==> config.mk <==
export PLATFORM = asap7
export DESIGN_NAME = byte_word_packer_flat
export DESIGN_NICKNAME = d
export VERILOG_FILES = /design/src/rtl/byte_word_packer_if.sv /design/src/rtl/byte_word_packer.sv /design/src/flat_wrapper.sv
export SDC_FILE = /design/constraint.sdc
export NUM_CORES = 1
export LEC_CHECK = 0
export ABC_CLOCK_PERIOD_IN_PS = 293
export BUFFER_PORTS_ARGS = -buffer_cell BUFx2_ASAP7_75t_R
export CELL_PAD_IN_SITES_DETAIL_PLACEMENT = 1
export CELL_PAD_IN_SITES_GLOBAL_PLACEMENT = 1
export CORE_MARGIN = 2.5
export CORE_UTILIZATION = 47
export CORNER = TC
export DETAILED_ROUTE_END_ITERATION = 8
export GPL_TIMING_DRIVEN = 0
export MAX_ROUTING_LAYER = M5
export PLACE_DENSITY_LB_ADDON = 0.05
export SLEW_MARGIN = 20
export SYNTH_ARGS = -nofsm -noshare
export SYNTH_HDL_FRONTEND = slang
export SYNTH_SLANG_ARGS = --single-unit
==> constraint.sdc <==
# times in ps, capacitances in fF
create_clock -name clk -period 293 [get_ports clk]
set_input_delay 14.65 -clock clk [delete_from_list [all_inputs] [get_ports clk]]
set_output_delay 14.65 -clock clk [all_outputs]
set_load 2 [all_outputs]
==> src/rtl/byte_word_packer_if.sv <==
// Byte-in / word-out stream bundle for byte_word_packer.
// The packer takes the slave view; the byte source and word consumer take the master view.
interface byte_word_packer_if #(
  parameter int WORD_BYTES = 4
);
  localparam int DATA_W = 8 * WORD_BYTES;
  localparam int CNT_W  = $clog2(WORD_BYTES + 1);

  logic              in_valid;
  logic              in_ready;
  logic [7:0]        in_data;
  logic              in_last;
  logic              out_valid;
  logic              out_ready;
  logic [DATA_W-1:0] out_data;
  logic [CNT_W-1:0]  out_bytes;
  logic              out_last;

  modport slave (
    input  in_valid, in_data, in_last, out_ready,
    output in_ready, out_valid, out_data, out_bytes, out_last
  );

  modport master (
    output in_valid, in_data, in_last, out_ready,
    input  in_ready, out_valid, out_data, out_bytes, out_last
  );
endinterface

==> src/rtl/byte_word_packer.sv <==
// Packs a valid/ready byte stream into WORD_BYTES-wide words through a two-bank
// ping-pong buffer: one bank fills while the other drains, sustaining 1 byte/clk.
module byte_word_packer #(
  parameter int WORD_BYTES = 4,
  parameter bit LSB_FIRST  = 1'b1
) (
  input  logic               clk,
  input  logic               rst,
  byte_word_packer_if.slave  bus
);
  localparam int DATA_W = 8 * WORD_BYTES;
  localparam int BPOS_W = $clog2(WORD_BYTES);
  localparam int CNT_W  = $clog2(WORD_BYTES + 1);
  localparam logic [BPOS_W-1:0] BPOS_MAX = BPOS_W'(WORD_BYTES - 1);

  logic                   wsel_r;
  logic                   rsel_r;
  logic [BPOS_W-1:0]      bpos_r;
  logic [1:0]             full_r;
  logic [1:0][CNT_W-1:0]  cnt_r;
  logic [1:0]             lastf_r;
  logic [1:0][DATA_W-1:0] bank_r;

  logic                   accept_s;
  logic                   drain_s;
  logic                   close_s;
  logic [BPOS_W-1:0]      lane_s;
  logic [CNT_W-1:0]       cnt_next_s;

  // Byte lane for a word position; MSB-first mode mirrors the lane order.
  function automatic logic [BPOS_W-1:0] lane_of(input logic [BPOS_W-1:0] pos);
    logic [BPOS_W-1:0] lane;
    if (LSB_FIRST) begin
      lane = pos;
    end else begin
      lane = BPOS_MAX - pos;
    end
    return lane;
  endfunction

  // Handshake qualifiers and the write lane of the byte being offered.
  always_comb begin
    accept_s   = bus.in_valid && !full_r[wsel_r];
    drain_s    = bus.out_ready && full_r[rsel_r];
    close_s    = accept_s && ((bpos_r == BPOS_MAX) || bus.in_last);
    lane_s     = lane_of(bpos_r);
    cnt_next_s = CNT_W'(bpos_r) + CNT_W'(1);
  end

  // Bank state: drain clears the read bank, accept writes the fill bank.
  // The two never target the same bank in one cycle, since a bank is
  // either full (drainable) or not full (fillable).
  always_ff @(posedge clk) begin
    if (rst) begin
      wsel_r  <= 1'b0;
      rsel_r  <= 1'b0;
      bpos_r  <= '0;
      full_r  <= 2'b00;
      cnt_r   <= '0;
      lastf_r <= 2'b00;
      bank_r  <= '0;
    end else begin
      if (drain_s) begin
        full_r[rsel_r]  <= 1'b0;
        bank_r[rsel_r]  <= '0;
        cnt_r[rsel_r]   <= '0;
        lastf_r[rsel_r] <= 1'b0;
        rsel_r          <= ~rsel_r;
      end
      if (accept_s) begin
        bank_r[wsel_r][{lane_s, 3'b000} +: 8] <= bus.in_data;
        if (close_s) begin
          full_r[wsel_r]  <= 1'b1;
          cnt_r[wsel_r]   <= cnt_next_s;
          lastf_r[wsel_r] <= bus.in_last;
          wsel_r          <= ~wsel_r;
          bpos_r          <= '0;
        end else begin
          bpos_r <= bpos_r + BPOS_W'(1);
        end
      end
    end
  end

  // Outputs present the read bank directly so a word is visible the cycle
  // after its closing byte.
  always_comb begin
    bus.in_ready  = !full_r[wsel_r];
    bus.out_valid = full_r[rsel_r];
    bus.out_data  = bank_r[rsel_r];
    bus.out_bytes = cnt_r[rsel_r];
    bus.out_last  = lastf_r[rsel_r];
  end
endmodule

==> src/flat_wrapper.sv <==
// flat-port wrapper written by rule: the top's interface ports become plain ports
module byte_word_packer_flat 
#(
  parameter int WORD_BYTES = 4,
  parameter bit LSB_FIRST  = 1'b1
)
  (clk, rst, bus_in_valid, bus_in_data, bus_in_last, bus_out_ready, bus_in_ready, bus_out_valid, bus_out_data, bus_out_bytes, bus_out_last);
  byte_word_packer_if #(.WORD_BYTES(WORD_BYTES)) bus_i ();
  input  logic clk;
  input  logic rst;
  input wire logic [$bits(bus_i.in_valid)-1:0] bus_in_valid;
  input wire logic [$bits(bus_i.in_data)-1:0] bus_in_data;
  input wire logic [$bits(bus_i.in_last)-1:0] bus_in_last;
  input wire logic [$bits(bus_i.out_ready)-1:0] bus_out_ready;
  output wire logic [$bits(bus_i.in_ready)-1:0] bus_in_ready;
  output wire logic [$bits(bus_i.out_valid)-1:0] bus_out_valid;
  output wire logic [$bits(bus_i.out_data)-1:0] bus_out_data;
  output wire logic [$bits(bus_i.out_bytes)-1:0] bus_out_bytes;
  output wire logic [$bits(bus_i.out_last)-1:0] bus_out_last;
  assign bus_i.in_valid = bus_in_valid;
  assign bus_i.in_data = bus_in_data;
  assign bus_i.in_last = bus_in_last;
  assign bus_i.out_ready = bus_out_ready;
  assign bus_in_ready = bus_i.in_ready;
  assign bus_out_valid = bus_i.out_valid;
  assign bus_out_data = bus_i.out_data;
  assign bus_out_bytes = bus_i.out_bytes;
  assign bus_out_last = bus_i.out_last;
  byte_word_packer #(.WORD_BYTES(WORD_BYTES), .LSB_FIRST(LSB_FIRST)) u_core (.clk(clk), .rst(rst), .bus(bus_i));
endmodule
== Yosys cells after proc, flatten, opt, wreduce, memory -nomap -nowiden ==
Cells that the tools add are included.
Cells by class
  bitwise operators: 10
  shifts and indexed selects: 2
  equality and inequality tests: 1
  $lt $le $gt $ge: 4
  muxes and demuxes: 41
  add/sub/neg operators: 3
  reduce and logical (&&, ||, !) cells: 8
Operators with widths (count)
  $mux 64: 3
  $mux 32: 4
  $and 64x64->64: 1
  $bwmux 64: 1
  $demux 32 s1: 2
  $not 64->64: 1
  $shift 8x7->32 const A: 1
  $shiftx 8x7->32: 1
  $mux 6: 4
  $mux 2: 9
  $mux 3: 4
  $mux 1: 8
  $neg 5->7: 1
  $and 6x6->6: 1
  $bwmux 6: 1
  $demux 3 s1: 2
  $not 6->6: 1
  $logic_and 1x1->1: 5
  $and 2x2->2: 2
  $lt 1x2->1 const B: 2
  $add 2x1->3 const B: 1
  $add 2x1->2 const B: 1
  $bwmux 2: 1
  $demux 1 s1: 2
  other kinds (8): 10
Word-level totals
  input port bits: 13
  flip-flop bits (word level): 78
  logic and storage cells: 78
  output and inout bits: 38

== Depth between registers and ports, before layout ==
Gate-level depths: netlist of run 1.
  depth in word-level cells: 11
  gate-level depth with buffers: 6

== Least setup slack after synthesis of run 1 ==
No wires, ideal clock.
  path type: register to register
  start point: register u_core.bpos_r[0]
  end point: register u_core.cnt_r[0] (netlist bit)
  clock period less this slack: 227.6 ps
  arrival time: 207.0 ps
  path buffers: 1
  slack: 65.4 ps
  cell stages (with the launch flop): 6
  required time: 272.4 ps
  cells stage by stage: DFFHQNx1 BUFx12f OR2x6 AOI211x1 OR4x1 NAND2x1
On the way
  word-level cells in the longest chain between the ends: 5
RTL lines
  start, declared: RTL line byte_word_packer.sv:18  | logic [BPOS_W-1:0] bpos_r;
  start signal, assigned: RTL line byte_word_packer.sv:79  | bpos_r <= bpos_r + BPOS_W'(1);
  branches (longest 3 deep; another with $add 2x1->3)
  $mux 6 *: RTL line byte_word_packer.sv:72  | if (close_s) begin
  $mux 6 *: RTL line byte_word_packer.sv:70  | if (accept_s) begin
  end signal, assigned by index: RTL line byte_word_packer.sv:74  | cnt_r[wsel_r] <= cnt_next_s;
  end, declared: RTL line byte_word_packer.sv:20  | logic [1:0][CNT_W-1:0] cnt_r;
Mark *: on every way between the ends.
A chain may end at the register's enable or synchronous reset.

== Final worst setup path of run 1 ==
  start point: register u_core.rsel_r
  end point: output bus_out_data[16]
On the way
  word-level cells in the longest chain between the ends: 2
RTL lines
  start, declared: RTL line byte_word_packer.sv:17  | logic rsel_r;
  start signal, assigned: RTL line byte_word_packer.sv:68  | rsel_r <= ~rsel_r;
  $mux 32 (not written as such) (2 in a row): RTL line byte_word_packer.sv:90  | bus.out_data = bank_r[rsel_r];
  end, declared: RTL line flat_wrapper.sv:17  | output wire logic [$bits(bus_i.out_data)-1:0] bus_out_data;
No other way between the ends. The select of a mux whose other input is x is not followed.

==> results of run 1 <==
-- registers in the layout, summed over array words and instances (netlist names) --
register / flops
u_core.rsel_r: 1
u_core.bank_r: 64
u_core.bpos_r: 2
u_core.cnt_r: 6
u_core.lastf_r: 2
u_core.wsel_r: 1
u_core.full_r: 2
-- worst reg2reg max path: cells and delay by family, from the launching register on --
kind	cells	stage delay (ps)
AOI/OAI and AO/OA	1	14
DFF	1	74
and+or+nand+nor	2	87
buffers and inverters	2	71
-- final cells by class --
type | count | area [um^2]
Buffer | 46 | 4.39
Clock buffer | 15 | 1.57
Fill cell | 943 | 56.5
Inverter | 45 | 2.00
Multi-Input combinational cell | 329 | 32.8
Sequential cell | 78 | 22.7
Tap cell | 82 | 2.39
Timing Repair Buffer | 51 | 3.72
-- placed cells by master (no fill, tap or decap) --
master	count
NAND2x1	109
OR3x1	66
OR2x6	1
INVx1	43
DFFHQNx1	78
OR4x1	4
AND3x2	2
BUFx3	12
BUFx6f	4
BUFx4f	5
INVx2	2
AO33x2	1
AO211x2	1
AOI21x1	66
OR4x2	1
AOI211x1	3
AND5x1	2
NOR2x1	5
AND5x2	1
OR2x2	2
AND4x2	2
OR5x1	1
XOR2x2	1
AND3x1	1
AND2x2	6
BUFx10	1
BUFx12f	1
AO21x1	4
OR5x2	1
BUFx4	9
AND3x4	2
BUFx2	79
OA211x2	2
BUFx16f	1
OA21x2	43
OAI21x1	2
-- repair_timing --
action                                  in CTS  in global routing
gates resized for setup                      6                  5
endpoints found under the setup margin      32                 31
pin swaps                                    0                  0
cloned                                       0                  0
hold endpoints to repair                    60                  0
hold buffers                                10                  0
-- power groups by stage --
stage               Sequential (W)  Clock (W)  Combinational, W
floorplan                 0.000343          0         0.0000919
global placement          0.000344          0          0.000120
detailed placement        0.000344          0          0.000121
CTS                       0.000330   0.000200          0.000124
global route              0.000331   0.000211          0.000129
finish                    0.000330   0.000198          0.000123
-- worst paths after layout --
check                             start                           end  slack [ps]  depth (start not counted)
max          u_core.rsel_r$_SDFFE_PP0P_              bus_out_data[16]          17                          6
min                      bus_in_data[7]  u_core.bank_r[55]$_SDFF_PP0_          10                          4
max reg2reg  u_core.wsel_r$_SDFFE_PP0P_  u_core.bank_r[46]$_SDFF_PP0_          35                          5
min reg2reg  u_core.cnt_r[0]$_SDFF_PP0_    u_core.cnt_r[0]$_SDFF_PP0_          65                          2
-- layer usage --
metal	GRT usage (%)	vias up	part of all wire [%]
M3	13.7	158	49
M4	2.04	41	5.8
M7	-	-	0
M6	-	0	0
M5	2.21	0	3.2
M2	14.3	2412	42
M1	-	1760	-
-- kinds of logic after synthesis --
| kind of cell | synth area share (%) |
|---|---|
| and+or+nand+nor | 30.6 |
| AOI/OAI and AO/OA | 22.4 |
| buffers and inverters | 9.95 |
| DFF | 36.9 |
| xor gates and xnor gates | 0.260 |
-- through the flow --
stage	instances	worst slack, ps	hold slack (ps)	instance area (um^2)
global route	646	3.78	6.73	69.6
finish	646	17.2	10.5	69.6
global placement	621	40.1	63.9	67.1
floorplan	498	65.4	44.7	61.7
CTS	646	0.739	7.83	69.5
detailed placement	621	38.0	63.9	67.1
==> impl_metrics.yaml, run 1 <==
die:
  die_y_um: 16.5
  design.die.area_um2: 271
  site_row_count: 41
  core_region_area_um2: 126
  chipWidth_um: 16.5
  pin_count: 51
  initial_utilization_pct: 48.9
global_routing:
  globalRouteOverflowTotal: 0
  grt_first_pass_wirelength_um: 2260
  groute.usage.overall_pct: 8.69
  maximum_number_of_pins_on_one_net_before_global_route_repair: 12
  first_global_vias: 4357
critical_path:
  worst-path-buf-inv: 4
  critPathCaptureType: "primary output"
  worstPathRequired_ps: 278
  timing.critical_path.arrival_ps: 261
  critical_path_class: "reg -> out"
  critPathMaxFanout: 10
  crit_family: "buffers and inverters"
  cp_slowest_stage_delay_ps: 53
  crit_slowest_cell: "DFFHQNx1"
  critPathLaunchType: "flip-flop"
  worst_path_cell_trace: "BUFx2 -> BUFx6f -> BUFx6f -> NAND2x1 -> OA21x2 -> BUFx2"
timing:
  finalHoldViolations: 0
  post_layout_minimum_cycle_time_ps: 276
  rsz0062_at_grt: "false"
  setup_viol: 0
  finalCritPeriodShare_pct: 94.1
  maxSlewHeadroom_pct: 75.5
  worst-slew-pin-transition_ps: 78.5
  final.setup.tns_ps: 0
  finClkSkew_ps: 3.13
  slew_viol_final: 0
  maxClockFrequency_mhz: 3630
synthesis:
  synthDistinctLibCells: 34
  sequential_area_share_after_synthesis_pct: 36.9
  post_synth_main_area_contributors: "DFFHQNx1 (37%), NAND2x1 (15%), AOI21x1 (12%)"
  synth_warnings: 1
  synth_largest_type_area_fraction_pct: 36.9
  synth_area_um2: 61.7
  ys_async_sr_fraction_pct: 0
  syn_inst: 498
  mappedNetlistNets: 511
  synth-seq-cells: 78
  synth_top_cell_by_area: "DFFHQNx1"
  synth.avg_cell_area_um2: 0.124
  synth.most_common_cell: "NAND2x1"
  synth_commonest_cells: "NAND2x1 (109), DFFHQNx1 (78), AOI21x1 (66), OR3x1 (66)"
  yosys_most_used_dff: "DFFHQNx1"
power:
  switching_share_pct: 27.9
  internal_power_w: 0.000470
  p_clk_share_pct: 30.5
  power.density_cell_area_nw_per_um2: 9350
  total_switching_power_w: 0.000181
  total_power_w: 0.000651
  share_seq_of_total_power_pct: 50.7
  cellLeakagePower_nw: 67.9
  power.combinational.fraction_pct: 18.8
  ir_drop_mv: 2.60
layout:
  net_total_in_the_final_layout: 573
  num_antenna_cells: 0
  final_layout_size_suffix_gt1_share_pct: 31.9
  core_utilization_of_the_finished_layout_pct: 55.2
  syn_to_final_growth_pct: 12.9
clock_tree:
  clkLatencyLatePin_ps: 63
  post-cts-setup-buffers: 0
  clk_root_buffer_cell: "BUFx4"
  clock-sinks: 78
  clock_slew_at_reported_path_ffs_ps: 24
  cts_tree: "done"
  clock_tree.htree_level_count: 3
  tritoncts.num_buffers: 9
  ctsLongestPathBuffers: 2
detailed_routing:
  drt-initial-drc-count: 85
  dr_wl_m4_um: 84
  wire_length_per_cell_after_detailed_routing_um: 2.24
  routed-wl-m3_um: 713
  route.vias.total: 4371
  drt_pass1_iterations: 3
  m2Wirelength_um: 604
  drt_drc_violations_left: 0
  drt_wl_total_um: 1450
  remaining_antenna_violation_count_after_routing: 0
  drt-vias-per-instance: 6.77
placed_design:
  port-buffer-count: 41
  gp_congestion: 0.598
  dp_hpwl_um: 1070
job:
  drv.max_cap_violation_count: 0
status:
  run_status: "complete, no violations"
min_path:
  hold_path.class: "in -> reg"
Power figures use the tool's default switching activity.
==> inputs of run 2 (changes only) <==
Settings changed: BUFFER_PORTS_ARGS -buffer_cell BUFx2_ASAP7_75t_R to default, CORE_UTILIZATION 47 to 50, DONT_BUFFER_PORTS from default to 1, PLACE_DENSITY from default to 0.87, PLACE_DENSITY_LB_ADDON 0.05 to default.
==> impl_metrics.yaml, run 2 (same netlist as run 1, synthesis figures left out) <==
layout:
  mostFrequentLayoutCell: "NAND2x1"
  syn_to_final_growth_pct: 8.88
  final_layout_size_suffix_gt1_share_pct: 27.1
  largest_reg_flops: 64
  layout_filler_cell_count: 864
  net_total_in_the_final_layout: 536
  top_register: "u_core.bank_r"
  num_antenna_cells: 0
  core_utilization_of_the_finished_layout_pct: 56.2
  mostFrequentLayoutCells: "NAND2x1 (109), DFFHQNx1 (78), OR3x1 (66), AOI21x1 (66)"
  reg.largest.list: "u_core.bank_r: 64 flops, u_core.cnt_r: 6 flops"
die:
  die_y_um: 16.1
  initial_utilization_pct: 51.6
  pin_count: 51
  design.die.area_um2: 259
  site_row_count: 40
  chipWidth_um: 16.1
  core_region_area_um2: 120
critical_path:
  critPathCaptureType: "primary output"
  timing.critical_path.arrival_ps: 265
  reg2reg_slack_ps: 34
  timing.critical_path.to: "bus_out_data[30]"
  reg2reg_from: "u_core.rsel_r$_SDFFE_PP0P_"
  cp_slowest_stage_delay_ps: 51
  crit-reg2reg-capture: "u_core.bank_r[43]$_SDFF_PP0_"
  crit_cells: 4
  critPathLaunchType: "flip-flop"
  critical_path_class: "reg -> out"
  crit_slowest_cell: "DFFHQNx1"
  worst_path_cell_trace: "BUFx2 -> BUFx2 -> NAND2x1 -> OA21x2"
  crit_start: "u_core.rsel_r$_SDFFE_PP0P_"
  critPathMaxFanout: 14
  worst-path-buf-inv: 2
  worst_path_most_repeated_cell: "BUFx2"
  worstPathRequired_ps: 278
  path_depth_of_the_worst_reg2reg_path: 6
  crit_family: "buffers and inverters"
detailed_routing:
  drt-vias-per-instance: 7.26
  m2Wirelength_um: 573
  drt_drc_violations_left: 0
  dr_wl_m4_um: 128
  remaining_antenna_violation_count_after_routing: 0
  drt_pass1_iterations: 2
  drt-initial-drc-count: 60
  wire_length_per_cell_after_detailed_routing_um: 2.38
  drt_wl_total_um: 1450
  routed-wl-m3_um: 704
  route.vias.total: 4406
clock_tree:
  clk_root_buffer_cell: "BUFx4"
  tritoncts.num_buffers: 9
  clkLatencyLatePin_ps: 64
  clock-sinks: 78
  post-cts-setup-buffers: 0
  clock_slew_at_reported_path_ffs_ps: 25
  cts_tree: "done"
  ctsLongestPathBuffers: 2
  clock_tree.htree_level_count: 3
power:
  cellLeakagePower_nw: 64.3
  share_seq_of_total_power_pct: 48.7
  ir_drop_mv: 5.18
  p_clk_share_pct: 35.2
  switching_share_pct: 26.9
  internal_power_w: 0.000495
  power.density_cell_area_nw_per_um2: 10100
  total_switching_power_w: 0.000183
  power.combinational.fraction_pct: 16.1
status:
  run_status: "complete, no violations"
timing:
  post_layout_minimum_cycle_time_ps: 280
  worst-slew-pin-transition_ps: 75.6
  finalCritPeriodShare_pct: 95.6
  finalHoldViolations: 0
  slew_viol_final: 0
  finClkSkew_ps: 4.21
  rsz0062_at_grt: "false"
  maxClockFrequency_mhz: 3570
  setup_viol: 0
  maxSlewHeadroom_pct: 76.4
  final.setup.tns_ps: 0
job:
  drv.max_cap_violation_count: 0
min_path:
  hold_path.class: "in -> reg"
placed_design:
  dp_hpwl_um: 1060
  gp_congestion: 0.597
  port-buffer-count: 0
global_routing:
  grt_first_pass_wirelength_um: 2220
  first_global_vias: 4186
  groute.usage.overall_pct: 8.70
  maximum_number_of_pins_on_one_net_before_global_route_repair: 13
  globalRouteOverflowTotal: 0
==> run 2: changes by cell type in the layout (fill, tap and decap cells not counted), sizes merged <==
cell,before,now
BUF,112,74
INV,45,46
==> run 2: layout make-up <==
type	count	area, um^2	share of cell area (%)
clock inverter	1	0.0729	0.109
sequential	78	22.7	33.9
clock buffer	14	1.95	2.91
timing repair buffer	15	1.09	1.63
multi-input combinational	329	32.8	48.8
tap	80	2.33	3.47
buffer	45	4.17	6.21
inverter	45	2.00	2.97
==> run 2: how the worst min path moves through the flow <==
stage	end	depth (start not counted)	startpoint	slack [ps]
floorplan	u_core.lastf_r[0]$_SDFF_PP0_	3	bus_in_last	45
global placement	u_core.bpos_r[1]$_SDFFE_PP0P_	3	bus_in_last	47
detailed placement	u_core.bpos_r[1]$_SDFFE_PP0P_	3	bus_in_last	48
CTS	u_core.lastf_r[0]$_SDFF_PP0_	4	bus_in_last	7
global route	u_core.wsel_r$_SDFFE_PP0P_	3	bus_in_last	5
finish	u_core.wsel_r$_SDFFE_PP0P_	3	bus_in_last	9
==> run 2: per-stage QoR <==
| stage | instance area [um^2] | setup WS (ps) | total power, W | hold slack (ps) | std cells |
|---|---|---|---|---|---|
| after floorplan | 61.7 | 65.4 | 0.000435 | 44.7 | 498 |
| after global placement | 64.0 | 45.4 | 0.000448 | 46.7 | 578 |
| after detailed placement | 64.0 | 40.5 | 0.000450 | 47.9 | 578 |
| after CTS | 67.2 | 5.29 | 0.000680 | 6.55 | 608 |
| after global routing | 67.2 | 1.21 | 0.000696 | 5.14 | 607 |
| final | 67.2 | 13.0 | 0.000678 | 9.32 | 607 |
==> run 2: layer usage <==
layer	share of wire [%]	global-route usage, %
M7	0	-
M6	0	-
M4	8.8	2.71
M3	49	13.4
M5	2.8	1.85
M2	40	14.4
==> run 2: what timing repair did <==
item | 4_1_cts | 5_1_grt
hold buffers | 15 | 0
gates resized for setup | 2 | 3
endpoints found under the hold margin | 68 | 0
pin swaps | 0 | 0
setup endpoints to repair | 20 | 20
==> run 2: power groups by stage <==
stage	clock, W	combinational [W]	sequential, W
3_5_place_dp	0	0.000106	0.000344
5_1_grt	0.000251	0.000115	0.000331
4_1_cts	0.000240	0.000110	0.000330
2_1_floorplan	0	0.0000919	0.000343
3_3_place_gp	0	0.000105	0.000344
6_report	0.000239	0.000109	0.000330
==> run 2: tightest hold or removal path: stages <==
cell and delay, ps:
BUFx2 20, OA211x2 31, OA21x2 24
